## config.mk

```make
export PLATFORM = asap7
export DESIGN_NAME = i2s_tx_serializer
export DESIGN_NICKNAME = d
export VERILOG_FILES = /design/src/rtl/i2s_pkg.sv /design/src/rtl/i2s_sample_buf.sv /design/src/rtl/i2s_tx_serializer.sv
export SDC_FILE = /design/constraint.sdc
export NUM_CORES = 1
export LEC_CHECK = 0
export BUFFER_PORTS_ARGS = -buffer_cell BUFx2_ASAP7_75t_R
export CAP_MARGIN = 20
export CORE_MARGIN = 1.5
export CORE_UTILIZATION = 50
export CORNER = TC
export DETAILED_ROUTE_END_ITERATION = 10
export GPL_TIMING_DRIVEN = 0
export MAX_ROUTING_LAYER = M5
export PLACE_DENSITY_LB_ADDON = 0.25
export SKIP_LAST_GASP = 1
export SLEW_MARGIN = 0
export SYNTH_ARGS = -nofsm -noshare
export SYNTH_HDL_FRONTEND = slang
export SYNTH_SLANG_ARGS = --single-unit
```

## constraint.sdc

```tcl
# times in ps, capacitances in fF
create_clock -name clk_in -period 290 [get_ports clk_in]
set_input_delay 29 -clock clk_in [delete_from_list [all_inputs] [get_ports clk_in]]
set_output_delay 29 -clock clk_in [all_outputs]
set_load 1 [all_outputs]
```

## src/rtl/i2s_pkg.sv

```systemverilog
// rtl/i2s_pkg.sv - shared constants, channel encoding and stereo pair type for the I2S transmit path
package i2s_pkg;

  localparam int I2S_SLOTS    = 32;
  localparam int I2S_BCLK_DIV = 4;
  localparam int I2S_WORD_W   = 32;

  typedef enum logic {
    CH_LEFT  = 1'b0,
    CH_RIGHT = 1'b1
  } i2s_ch_e;

  // Samples sit right-aligned in a full slot-width word so any legal SAMPLE_W fits.
  typedef struct packed {
    logic [I2S_WORD_W-1:0] l;
    logic [I2S_WORD_W-1:0] r;
  } i2s_pair_t;

endpackage

```

## src/rtl/i2s_sample_buf.sv

```systemverilog
// rtl/i2s_sample_buf.sv - one-pair holding register with valid/ready handshake and sticky underrun flag
module i2s_sample_buf
  import i2s_pkg::*;
#(
  parameter int SAMPLE_W = 16
) (
  input  logic                clk_i,
  input  logic                rst_n_i,
  input  logic [SAMPLE_W-1:0] sample_l_i,
  input  logic [SAMPLE_W-1:0] sample_r_i,
  input  logic                sample_valid_i,
  output logic                sample_ready_o,
  input  logic                frame_start_i,
  input  logic                underrun_clr_i,
  output logic                underrun_o,
  output logic                hold_full_o,
  output i2s_pair_t           hold_pair_o
);

  logic      full_q, full_d;
  logic      und_q, und_d;
  logic      accept;
  i2s_pair_t pair_q, pair_d;

  assign sample_ready_o = ~full_q;
  assign accept         = sample_valid_i & ~full_q;

  always_comb begin
    full_d = full_q;
    pair_d = pair_q;
    und_d  = und_q;
    if (frame_start_i) full_d = 1'b0;
    // Accept is gated by the pre-edge flag, so a frame-start pair lands here, never in the active frame.
    if (accept) begin
      full_d   = 1'b1;
      pair_d.l = I2S_WORD_W'(sample_l_i);
      pair_d.r = I2S_WORD_W'(sample_r_i);
    end
    if (underrun_clr_i) und_d = 1'b0;
    if (frame_start_i && !full_q) und_d = 1'b1;
  end

  always_ff @(posedge clk_i) begin
    if (!rst_n_i) begin
      full_q <= 1'b0;
      und_q  <= 1'b0;
      pair_q <= '0;
    end else begin
      full_q <= full_d;
      und_q  <= und_d;
      pair_q <= pair_d;
    end
  end

  assign underrun_o  = und_q;
  assign hold_full_o = full_q;
  assign hold_pair_o = pair_q;

endmodule

```

## src/rtl/i2s_tx_serializer.sv

```systemverilog
// rtl/i2s_tx_serializer.sv - stereo I2S transmitter: bit clock, word clock alignment and MSB-first slot data
module i2s_tx_serializer
  import i2s_pkg::*;
#(
  parameter int SAMPLE_W = 16,
  parameter int SLOT_W   = I2S_SLOTS
) (
  input  logic                clk_in,
  input  logic                rst_n,
  input  logic                lr_clk,
  input  logic [SAMPLE_W-1:0] sample_l,
  input  logic [SAMPLE_W-1:0] sample_r,
  input  logic                sample_valid,
  output logic                sample_ready,
  input  logic                underrun_clr,
  output logic                bclk_out,
  output logic                lrclk_out,
  output logic                sdata_out,
  output logic                underrun
);

  localparam int              PH_W      = $clog2(I2S_BCLK_DIV);
  localparam logic [PH_W-1:0] PH_LAST   = PH_W'(I2S_BCLK_DIV - 1);
  localparam logic [4:0]      SLOT_LAST = 5'(SLOT_W - 1);
  localparam logic [4:0]      LSB_SLOT  = 5'(SAMPLE_W);

  logic                  lr_q;
  logic [PH_W-1:0]       ph_q, ph_d;
  logic [4:0]            slot_q, slot_d;
  i2s_ch_e               ch_q, ch_d;
  i2s_pair_t             act_q, act_d;
  logic                  bclk_q, sdata_q, sdata_d;
  logic                  lr_edge, frame_start, hold_full;
  i2s_pair_t             hold_pair;
  logic [I2S_WORD_W-1:0] word;
  logic [4:0]            bit_idx;

  assign lr_edge     = lr_clk != lr_q;
  assign frame_start = lr_edge & ~lr_clk;

  i2s_sample_buf #(
    .SAMPLE_W(SAMPLE_W)
  ) u_buf (
    .clk_i         (clk_in),
    .rst_n_i       (rst_n),
    .sample_l_i    (sample_l),
    .sample_r_i    (sample_r),
    .sample_valid_i(sample_valid),
    .sample_ready_o(sample_ready),
    .frame_start_i (frame_start),
    .underrun_clr_i(underrun_clr),
    .underrun_o    (underrun),
    .hold_full_o   (hold_full),
    .hold_pair_o   (hold_pair)
  );

  always_comb begin
    ph_d   = ph_q + PH_W'(1);
    slot_d = slot_q;
    ch_d   = ch_q;
    act_d  = act_q;
    if (ph_q == PH_LAST && slot_q != SLOT_LAST) slot_d = slot_q + 5'd1;
    if (lr_edge) begin
      ph_d   = '0;
      slot_d = '0;
      ch_d   = i2s_ch_e'(lr_clk);
      if (frame_start) act_d = hold_full ? hold_pair : '0;
    end
    // Outputs are built from next state so the output register adds no visible slot delay.
    word    = (ch_d == CH_RIGHT) ? act_d.r : act_d.l;
    bit_idx = LSB_SLOT - slot_d;
    sdata_d = (slot_d != 5'd0 && slot_d <= LSB_SLOT) ? word[bit_idx] : 1'b0;
  end

  always_ff @(posedge clk_in) begin
    if (!rst_n) begin
      lr_q    <= 1'b0;
      ph_q    <= '0;
      slot_q  <= SLOT_LAST;
      ch_q    <= CH_LEFT;
      act_q   <= '0;
      bclk_q  <= 1'b0;
      sdata_q <= 1'b0;
    end else begin
      lr_q    <= lr_clk;
      ph_q    <= ph_d;
      slot_q  <= slot_d;
      ch_q    <= ch_d;
      act_q   <= act_d;
      bclk_q  <= ph_d[PH_W-1];
      sdata_q <= sdata_d;
    end
  end

  assign bclk_out  = bclk_q;
  assign lrclk_out = ch_q;
  assign sdata_out = sdata_q;

endmodule

```

==> run summary, run 1 <==
Status: finished, violations left
Violated checks: setup timing
Leakage Power: 52.6 nW
Worst slack, placed: -57.2 ps
Final WL: 985 um
Setup_tns: -51.2 ps
Worst min path class: input port to register
Post-synth top area share: 43.6%
Via density per instance: 6.69
Final hold vios: 0
XOR/XNOR Fraction of Synth Area: 2.21%
Wire length on M3: 468 um
Area growth, synth to finish: 22.8%
Required time worst endpoint: 355 ps
Fin worst setup slack: -51.2 ps
Seq/Total Area, Yosys: 43.6%
Final Cycle Share: 118%
Total CTS buffers: 9
All-Layer GR Usage: 9.19%
Mapped Avg Cell Area: 0.145 sq um
Ys flop type: DFFHQNx1
# nets final: 494
Port Buffers: 40
Count leader, synth: DFFHQNx1
Syn Std Cell Area: 50.9 sq um
Die Span X: 13.1 um
ANT cells: 0
#FFs+latches synth: 76
Core area: 97.6 sq um
Fraction of layout instances using a drive strength above 1: 53.0%
Ports: 42
DRT Pass-1 Iters: 4
Critical path's largest stage delay: 60 ps
CP delay by family, top: simple AND/OR/NAND/NOR gates
DRC: 0
Max Cap Viol: 0
Routed wl M4: 57 um
Row count: 36
Final setup fails: 1
DRT antenna net count: 0
Largest area contributor in the netlist: DFFHQNx1
Synth top area cells: DFFHQNx1, OA211x2, NAND2x1
Synth unique cells: 31
Asr flop ratio synth: 0%
Crit path cell chain: BUFx6f -> OR4x1 -> AND2x2 -> OR3x1 -> BUFx6f -> AO33x2 -> OR5x1 -> OA211x2 -> AND4x2
CP Max Fanout: 8
Simple-Gate Fraction of Synth Area: 22.0%
Area share of fa/ha/maj cells after synthesis: 0%
Starting Density: 52.1%
Synth Net Count: 388
Final Wtd Congestion: 0.618
Critical-path top delay cell: DFFHQNx1
Maximum vdd drop: 4360 uV
Sink Count: 76
PD cells: 11300 nW/um^2
Compound-Gate Fraction of Synth Area: 26.0%
Drt initial violations: 95
DIE AREA: 171 sq um
Clock Latency Late Sink: 66 ps
CTS tree: done
Slew HR: 71.0%
WL/cell: 1.84 um
Worst setup EP type: register
Slew Viols, Final: 0
Post-DP HPWL: 726 um
Root Buffer: BUFx2
Worst EP arrival: 406 ps
First-pass GRT wire length: 1.54 mm
Wl on M2: 413 um
# H-tree levels: 3
Vias in the first global route: 3332
CP dominant cell by count: BUFx6f
# fillers: 508
Min cycle time layout: 341 ps
Largest net degree at the start of global routing: 17
Clk buf depth: 2
Crit path buffers/inverters: 2
Most frequent cells after synthesis: DFFHQNx1, NAND2x1, OA211x2, BUFx2, AND2x2
Main combinational cell family by area after synthesis: compound AO/OA/AOI/OAI gates
Actual slew at the worst max-slew pin: 92.9 ps
Via Count: 3573
Max Fclk: 2.93 GHz
Clock slew at reported path FFs: 40 ps
Worst clock skew: 6.86 ps
Die height: 13.1 um
RSZ-0062 raised after global routing: yes
Path type of the worst setup path: register to register
Gate Count Post-Synth: 351
Grt ovf: 0
Worst setup SP type: register
Ys Warns: 1
-- layer usage --
layer	track usage (%)	share of wire, %	vias up
M5	2.79	4.6	0
M7	-	0	-
M2	16.4	42	1920
M6	-	0	0
M3	13.7	48	148
M4	1.65	5.8	41
M1	-	-	1464
-- tightest hold or removal path: stages --
cell     delay [ps]
BUFx2            15
BUFx2            17
OA211x2          30
-- power breakdown --
group          internal [mW]  switching [mW]
logic                 0.0815          0.0676
clock network          0.103           0.112
registers              0.328          0.0138
total                  0.512           0.193
-- cell type report --
cell class                 count  area (sq um)  share of cell area, %
clock inverter                 3         0.467                  0.747
sequential                    76          22.2                   35.5
tap                           72          2.10                   3.36
buffer                        33          2.95                   4.71
timing repair buffer          96          7.14                   11.4
clock buffer                  13          1.57                   2.52
inverter                      10         0.452                  0.723
multi-input combinational    231          25.6                   41.0
-- registers in the layout, summed over array words and instances (netlist names), 2 cells and up --
name and count:
act_q 32, ph_q 2, slot_q 5, u_buf.hold_pair_o 32
-- final timing paths --
path,startpoint,end,slack [ps],depth (start not counted)
worst max register to register,ph_q[1],sdata_out,-51,9
worst min register to register,u_buf.hold_pair_o[14],act_q[14],47,1
worst min-delay path,sample_r[10],u_buf.hold_pair_o[10],5,3
worst max-delay path,ph_q[1],sdata_out,-51,9
-- cells by family (layout without fill, tap and decap cells) --
family,count (synthesis),count (layout)
AO/OA/AOI/OAI,103,103
AND/OR/NAND/NOR,121,121
buffers and inverters,44,155
XOR/XNOR,7,7
flip-flops,76,76
-- cells in the final DEF (no fill, tap or decap), types with 4 or more instances in the layout --
cell type,netlist,final
OR3x1,9,9
NAND2x1,47,47
OA21x2,10,10
XOR2x2,4,4
BUFx3,4,16
OAI21x1,15,15
AO211x2,4,4
OR4x1,14,14
BUFx6f,2,5
DFFHQNx1,76,76
AND2x2,19,19
BUFx2,27,116
OR5x1,4,4
AOI211x1,5,5
NOR2x1,12,11
OAI22x1,17,17
OA211x2,44,44
OR2x2,7,7
INVx1,10,9
-- repair_timing --
item / CTS / global route
hold buffers: 33 / 13
setup buffers: 6 / 4
endpoints found under the setup margin: 31 / 22
pin swaps: 3 / 2
endpoints found under the hold margin: 33 / 13
gates resized for setup: 8 / 2
-- through the flow --
stage / total power, mW / instances / utilization [%] / cell area (sq um) / hold WS (ps)
finish: 0.706 / 534 / 64.0 / 62.5 / 5.33
global route: 0.724 / 534 / 64.0 / 62.5 / 0.0464
CTS: 0.702 / 517 / 62.6 / 61.1 / 2.23
detailed placement: 0.487 / 463 / 57.4 / 56.0 / 51.8
global placement: 0.486 / 463 / 57.4 / 56.0 / 51.9
floorplan: 0.464 / 351 / - / 51.0 / 48.4
No activity file was read; power rests on OpenSTA's default activity.
==> run 2: changes to the inputs <==
--- a/constraint.sdc
+++ b/constraint.sdc
@@ -4,2 +4,2 @@
 set_output_delay 29 -clock clk_in [all_outputs]
-set_load 1 [all_outputs]
+set_load 10 [all_outputs]
==> run 2 against run 1 <==
  * The run still ends with setup timing unresolved
  * Sequential cell count did not move
  * Sequential share of layout area fell by 0.13 points
  * Cell count up 0.19%
  * Global-route usage grew 0.33 points
  * Maximum frequency increased by 0.96%
  * Utilization is 0.27 points higher
  * Final area is 0.42% higher
  * Via count grew 1.4%
  * First-iteration DRC count grew 9.5%
  * Critical endpoint unchanged
  * Combinational power is 7% higher
  * Die area is the same
  * Power shrank 0.22%
==> run summary, run 2 (synthesis gave the netlist of run 1 again) <==
Max Cap Viol: 0
Most common cell after layout, fill and taps aside: BUFx2
Clock Latency Late Sink: 67 ps
Status: finished, violations left
# fillers: 515
Die height: 13.1 um
Critical path launch point: ph_q[0]
Tot Pwr: 0.704 mW
Via Count: 3623
Hold Crit Endpoint: u_buf.hold_pair_o[46]
Worst setup EP type: register
Critical-path top delay cell: DFFHQNx1
Worst min path class: input port to register
Max Fclk: 2.96 GHz
RSZ-0062 raised after global routing: yes
CP Max Fanout: 6
Starting Density: 52.1%
Largest net degree at the start of global routing: 17
Sink Count: 76
Via density per instance: 6.77
Fraction of layout instances using a drive strength above 1: 53.6%
Min cycle time layout: 338 ps
All-Layer GR Usage: 9.52%
Fin worst setup slack: -48.0 ps
# H-tree levels: 3
Area growth, synth to finish: 23.3%
Worst setup SP type: register
Port Buffers: 40
Actual slew at the worst max-slew pin: 89.9 ps
PD cells: 11200 nW/um^2
Leakage Power: 53.5 nW
Wire length on M3: 485 um
DRT antenna net count: 0
Violated checks: setup timing
Drt initial violations: 104
Root Buffer: BUFx2
DRT Pass-1 Iters: 4
R2r setup slk: -48 ps
Final Wtd Congestion: 0.616
Final Cycle Share: 117%
Depth of the most critical reg-to-reg path: 8
Required time worst endpoint: 355 ps
First-pass GRT wire length: 1.60 mm
Die Span X: 13.1 um
DIE AREA: 171 sq um
Maximum vdd drop: 3510 uV
Routed wl M4: 52 um
Worst EP arrival: 403 ps
Final WL: 1.00 mm
Clk buf depth: 2
Total CTS buffers: 9
DRC: 0
Hold Path Origin: sample_l[14]
Worst R2R Start: ph_q[0]
Slew Viols, Final: 0
Fin util: 64.3%
Final hold vios: 0
Critical path's largest stage delay: 60 ps
ANT cells: 0
CTS tree: done
Core area: 97.6 sq um
Path type of the worst setup path: register to register
# nets final: 495
Grt ovf: 0
Slew HR: 71.9%
Final setup fails: 1
Clock slew at reported path FFs: 40 ps
CP dominant cell by count: OR5x1
Ports: 42
Vias in the first global route: 3420
Crit path cell chain: BUFx6f -> OR5x1 -> AND2x2 -> OR3x1 -> AND3x2 -> OR5x1 -> OA211x2 -> AND4x2
Commonest cells after routing, fill and taps aside: BUFx2, DFFHQNx1, NAND2x1, OA211x2, AND2x2
Worst clock skew: 6.66 ps
Post-DP HPWL: 730 um
WL/cell: 1.87 um
Wl on M2: 422 um
R2r endpoint: sdata_out
Row count: 36
Worst Hold Path Cells: 3
## run 2: cell count changes in the layout (fill, tap and decap cells not counted), moves of 2 or more
cell    previous run  this run
BUFx6f             5         8
BUFx3             16        12
INVx3              2         4
BUFx2            116       118
## run 2: cell type report
type | count | area (sq um) | share of cell area, %
buffer | 32 | 3.19 | 5.09
sequential | 76 | 22.2 | 35.3
multi-input combinational | 231 | 25.8 | 41.2
clock inverter | 4 | 0.335 | 0.534
clock buffer | 12 | 1.37 | 2.18
inverter | 10 | 0.467 | 0.743
timing repair buffer | 98 | 7.28 | 11.6
tap | 72 | 2.10 | 3.35
## run 2: what timing repair did
action                                  4_1_cts  5_1_grt
hold buffers                                 33       16
resized for setup                             3        6
pin swaps                                     3        3
setup buffers                                 5        4
hold endpoints to repair                     33       16
endpoints found under the setup margin       11        4
## run 2: routing by layer
metal	vias to the layer above	share of wire (%)	GRT usage [%]
M4	43	5.2	1.75
M1	1466	-	-
M3	162	48	14.5
M2	1952	42	16.6
M6	0	0	-
M7	-	0	-
M5	0	4.1	2.86
## run 2: worst max path at each step
stage                     cells after the start         to  slack (ps)
after global placement                        9  sdata_out         -54
after global routing                          7  sdata_out         -54
after detailed placement                      9  sdata_out         -56
final                                         8  sdata_out         -48
after floorplan                               9  sdata_out         -34
after CTS                                     9  sdata_out         -48
## run 2: metrics by stage
step	hold WS (ps)	instances	setup TNS (ps)	cell area, sq um	worst slack (ps)
4_1_cts	1.78	516	-48.4	61.0	-48.4
3_5_place_dp	53.6	463	-56.2	56.4	-56.2
3_3_place_gp	52.4	463	-54.3	56.4	-54.3
5_1_grt	0.229	535	-53.5	62.8	-53.5
6_report	4.99	535	-48.0	62.8	-48.0
2_1_floorplan	48.4	351	-34.0	51.4	-34.0
## run 2: power breakdown
part           switching, mW  internal [mW]
Sequential            0.0140          0.328
Clock                  0.113         0.0896
Combinational         0.0750         0.0839
Total                  0.203          0.502
## run 2: worst max-delay path, delay by kind of cell, from the launching register on
| family | cells | cell delay (ps) |
|---|---|---|
| DFF | 1 | 60 |
| and+or+nand+nor | 6 | 214 |
| buffers and inverters | 1 | 24 |
| AOI/OAI and AO/OA | 1 | 38 |
==> run 3: changes to the inputs <==
SETUP_SLACK_MARGIN = 40.0   (was unset)
SKIP_CTS_REPAIR_TIMING = 1   (was unset)
==> run 3 against run 2 <==
  * The run still ends with setup timing unresolved
  * Sequential cell count did not move
  * Utilization is 2.0 points higher
  * Via count shrank 0.50%
  * Largest power group unchanged
  * Cell count is 1.5% higher
  * Combinational power increased by 3%
  * Sequential power is essentially flat
  * Maximum frequency is 2.5% lower
  * Setup slack worse by 8.8 ps
  * Clock power grew 24%
  * First-iteration DRC count is 14% higher
  * Routed wire length fell by 0.20%
  * Register-to-register slack worse by 9 ps
  * Critical endpoint unchanged
==> run summary, run 3 (synthesis gave the netlist of run 1 again) <==
Global-route M2 utilization: 15.9%
Leakage Power: 57.6 nW
Grt ovf: 0
RSZ-0062 raised after global routing: yes
Clk buf depth: 2
Port Buffers: 40
Most common cell after layout, fill and taps aside: BUFx2
Fraction of layout instances using a drive strength above 1: 54.1%
DIE AREA: 171 sq um
Largest net degree at the start of global routing: 14
Clock slew at reported path FFs: 39 ps
Slew Viols, Final: 0
DRT antenna net count: 0
Final Cycle Share: 120%
Max Cap Viol: 0
Via density per instance: 6.64
Area occupied by multi-input gates: 25.7 sq um
# fillers: 482
Starting Density: 52.1%
# H-tree levels: 3
GR peak layer: M2
Final Wtd Congestion: 0.646
Final WL: 999 um
Fin worst setup slack: -56.8 ps
Min cycle time layout: 347 ps
Root Buffer: BUFx2
M3 global-route usage: 13.8%
CTS tree: done
Post-route cell area: 64.7 sq um
Final hold vios: 0
Total CTS buffers: 9
Post-DP HPWL: 742 um
Cell-internal power: 0.553 mW
Vias in the first global route: 3180
Via Count: 3605
Register area: 22.2 sq um
Part of the power in registers: 45.2%
# nets final: 503
Die Span X: 13.1 um
Clock Latency Late Sink: 67 ps
Sink Count: 76
Worst setup EP type: register
CP Max Fanout: 8
Worst slack, placed: -56.9 ps
Row count: 36
Slew HR: 80.4%
Actual slew at the worst max-slew pin: 62.9 ps
Final setup fails: 1
Tot Pwr: 0.756 mW
Combinational share of power: 21.6%
Switching power: 0.203 mW
Maximum vdd drop: 4840 uV
Core area: 97.6 sq um
WL/cell: 1.84 um
Worst setup SP type: register
Critical-path top delay cell: DFFHQNx1
Worst EP arrival: 412 ps
Die height: 13.1 um
Ports: 42
All-Layer GR Usage: 9.11%
Commonest cells after routing, fill and taps aside: BUFx2, DFFHQNx1, NAND2x1, OA211x2, AND2x2
PD cells: 11700 nW/um^2
ANT cells: 0
Crit path cell chain: OR4x1 -> AND2x2 -> OR3x1 -> BUFx6f -> AO33x2 -> OR5x1 -> OA211x2 -> AND4x2
Violated checks: setup timing
DRT Pass-1 Iters: 4
Required time worst endpoint: 356 ps
First-pass GRT wire length: 1.52 mm
Worst clock skew: 6.32 ps
Switch share: 26.8%
Worst hold slack: 5.61 ps
Area growth, synth to finish: 27.1%
Path type of the worst setup path: register to register
Critical path's largest stage delay: 77 ps
Clock power share: 33.2%
Max Fclk: 2.88 GHz
Cell Area, Placed: 57.3 sq um
Worst min path class: input port to register
M4 Use GR: 1.77%
Status: finished, violations left
DRC: 0
Drt initial violations: 119
==> run 3: routing by layer <==
layer,vias up,wire length (um)
M7,-,0
M4,35,65
M1,1482,-
M2,1938,397
M6,0,0
M5,0,43
M3,150,491
==> run 3: power groups by stage <==
stage / Clock, mW / Sequential, mW / Combinational, mW
after global placement: 0 / 0.356 / 0.144
after CTS: 0.252 / 0.342 / 0.146
final: 0.251 / 0.342 / 0.163
after detailed placement: 0 / 0.356 / 0.146
after floorplan: 0 / 0.355 / 0.123
after global routing: 0.262 / 0.343 / 0.170
==> run 3: cell type report <==
type / count / share of cell area, %
Tap cell: 72 / 3.25
Timing Repair Buffer: 104 / 12.0
Inverter: 10 / 0.721
Clock inverter: 2 / 0.271
Buffer: 34 / 6.61
Clock buffer: 14 / 3.18
Multi-Input combinational cell: 231 / 39.7
Sequential cell: 76 / 34.3
==> run 3: worst paths after layout <==
| kind | from | end | slack, ps | cells past startpoint |
|---|---|---|---|---|
| hold reg to reg | u_buf.hold_pair_o[5] | act_q[5] | 50 | 1 |
| setup reg to reg | slot_q[0] | sdata_out | -57 | 8 |
| hold / removal | sample_l[7] | u_buf.hold_pair_o[39] | 6 | 3 |
| setup / recovery | slot_q[0] | sdata_out | -57 | 8 |
==> run 3: worst max-delay path, delay by kind of cell (launching register included) <==
family / cells / cell delay (ps)
buf+inv: 1 / 23
simple gates: 5 / 168
flops: 1 / 77
compound gates: 2 / 77
==> run 3: stage by stage <==
stage               std cells  util [%]  setup TNS [ps]
global placement          463      58.7           -57.2
global route              543      66.2           -62.3
detailed placement        463      58.7           -56.9
CTS                       479      61.0           -67.3
finish                    543      66.2           -56.8
floorplan                 351         -           -34.0
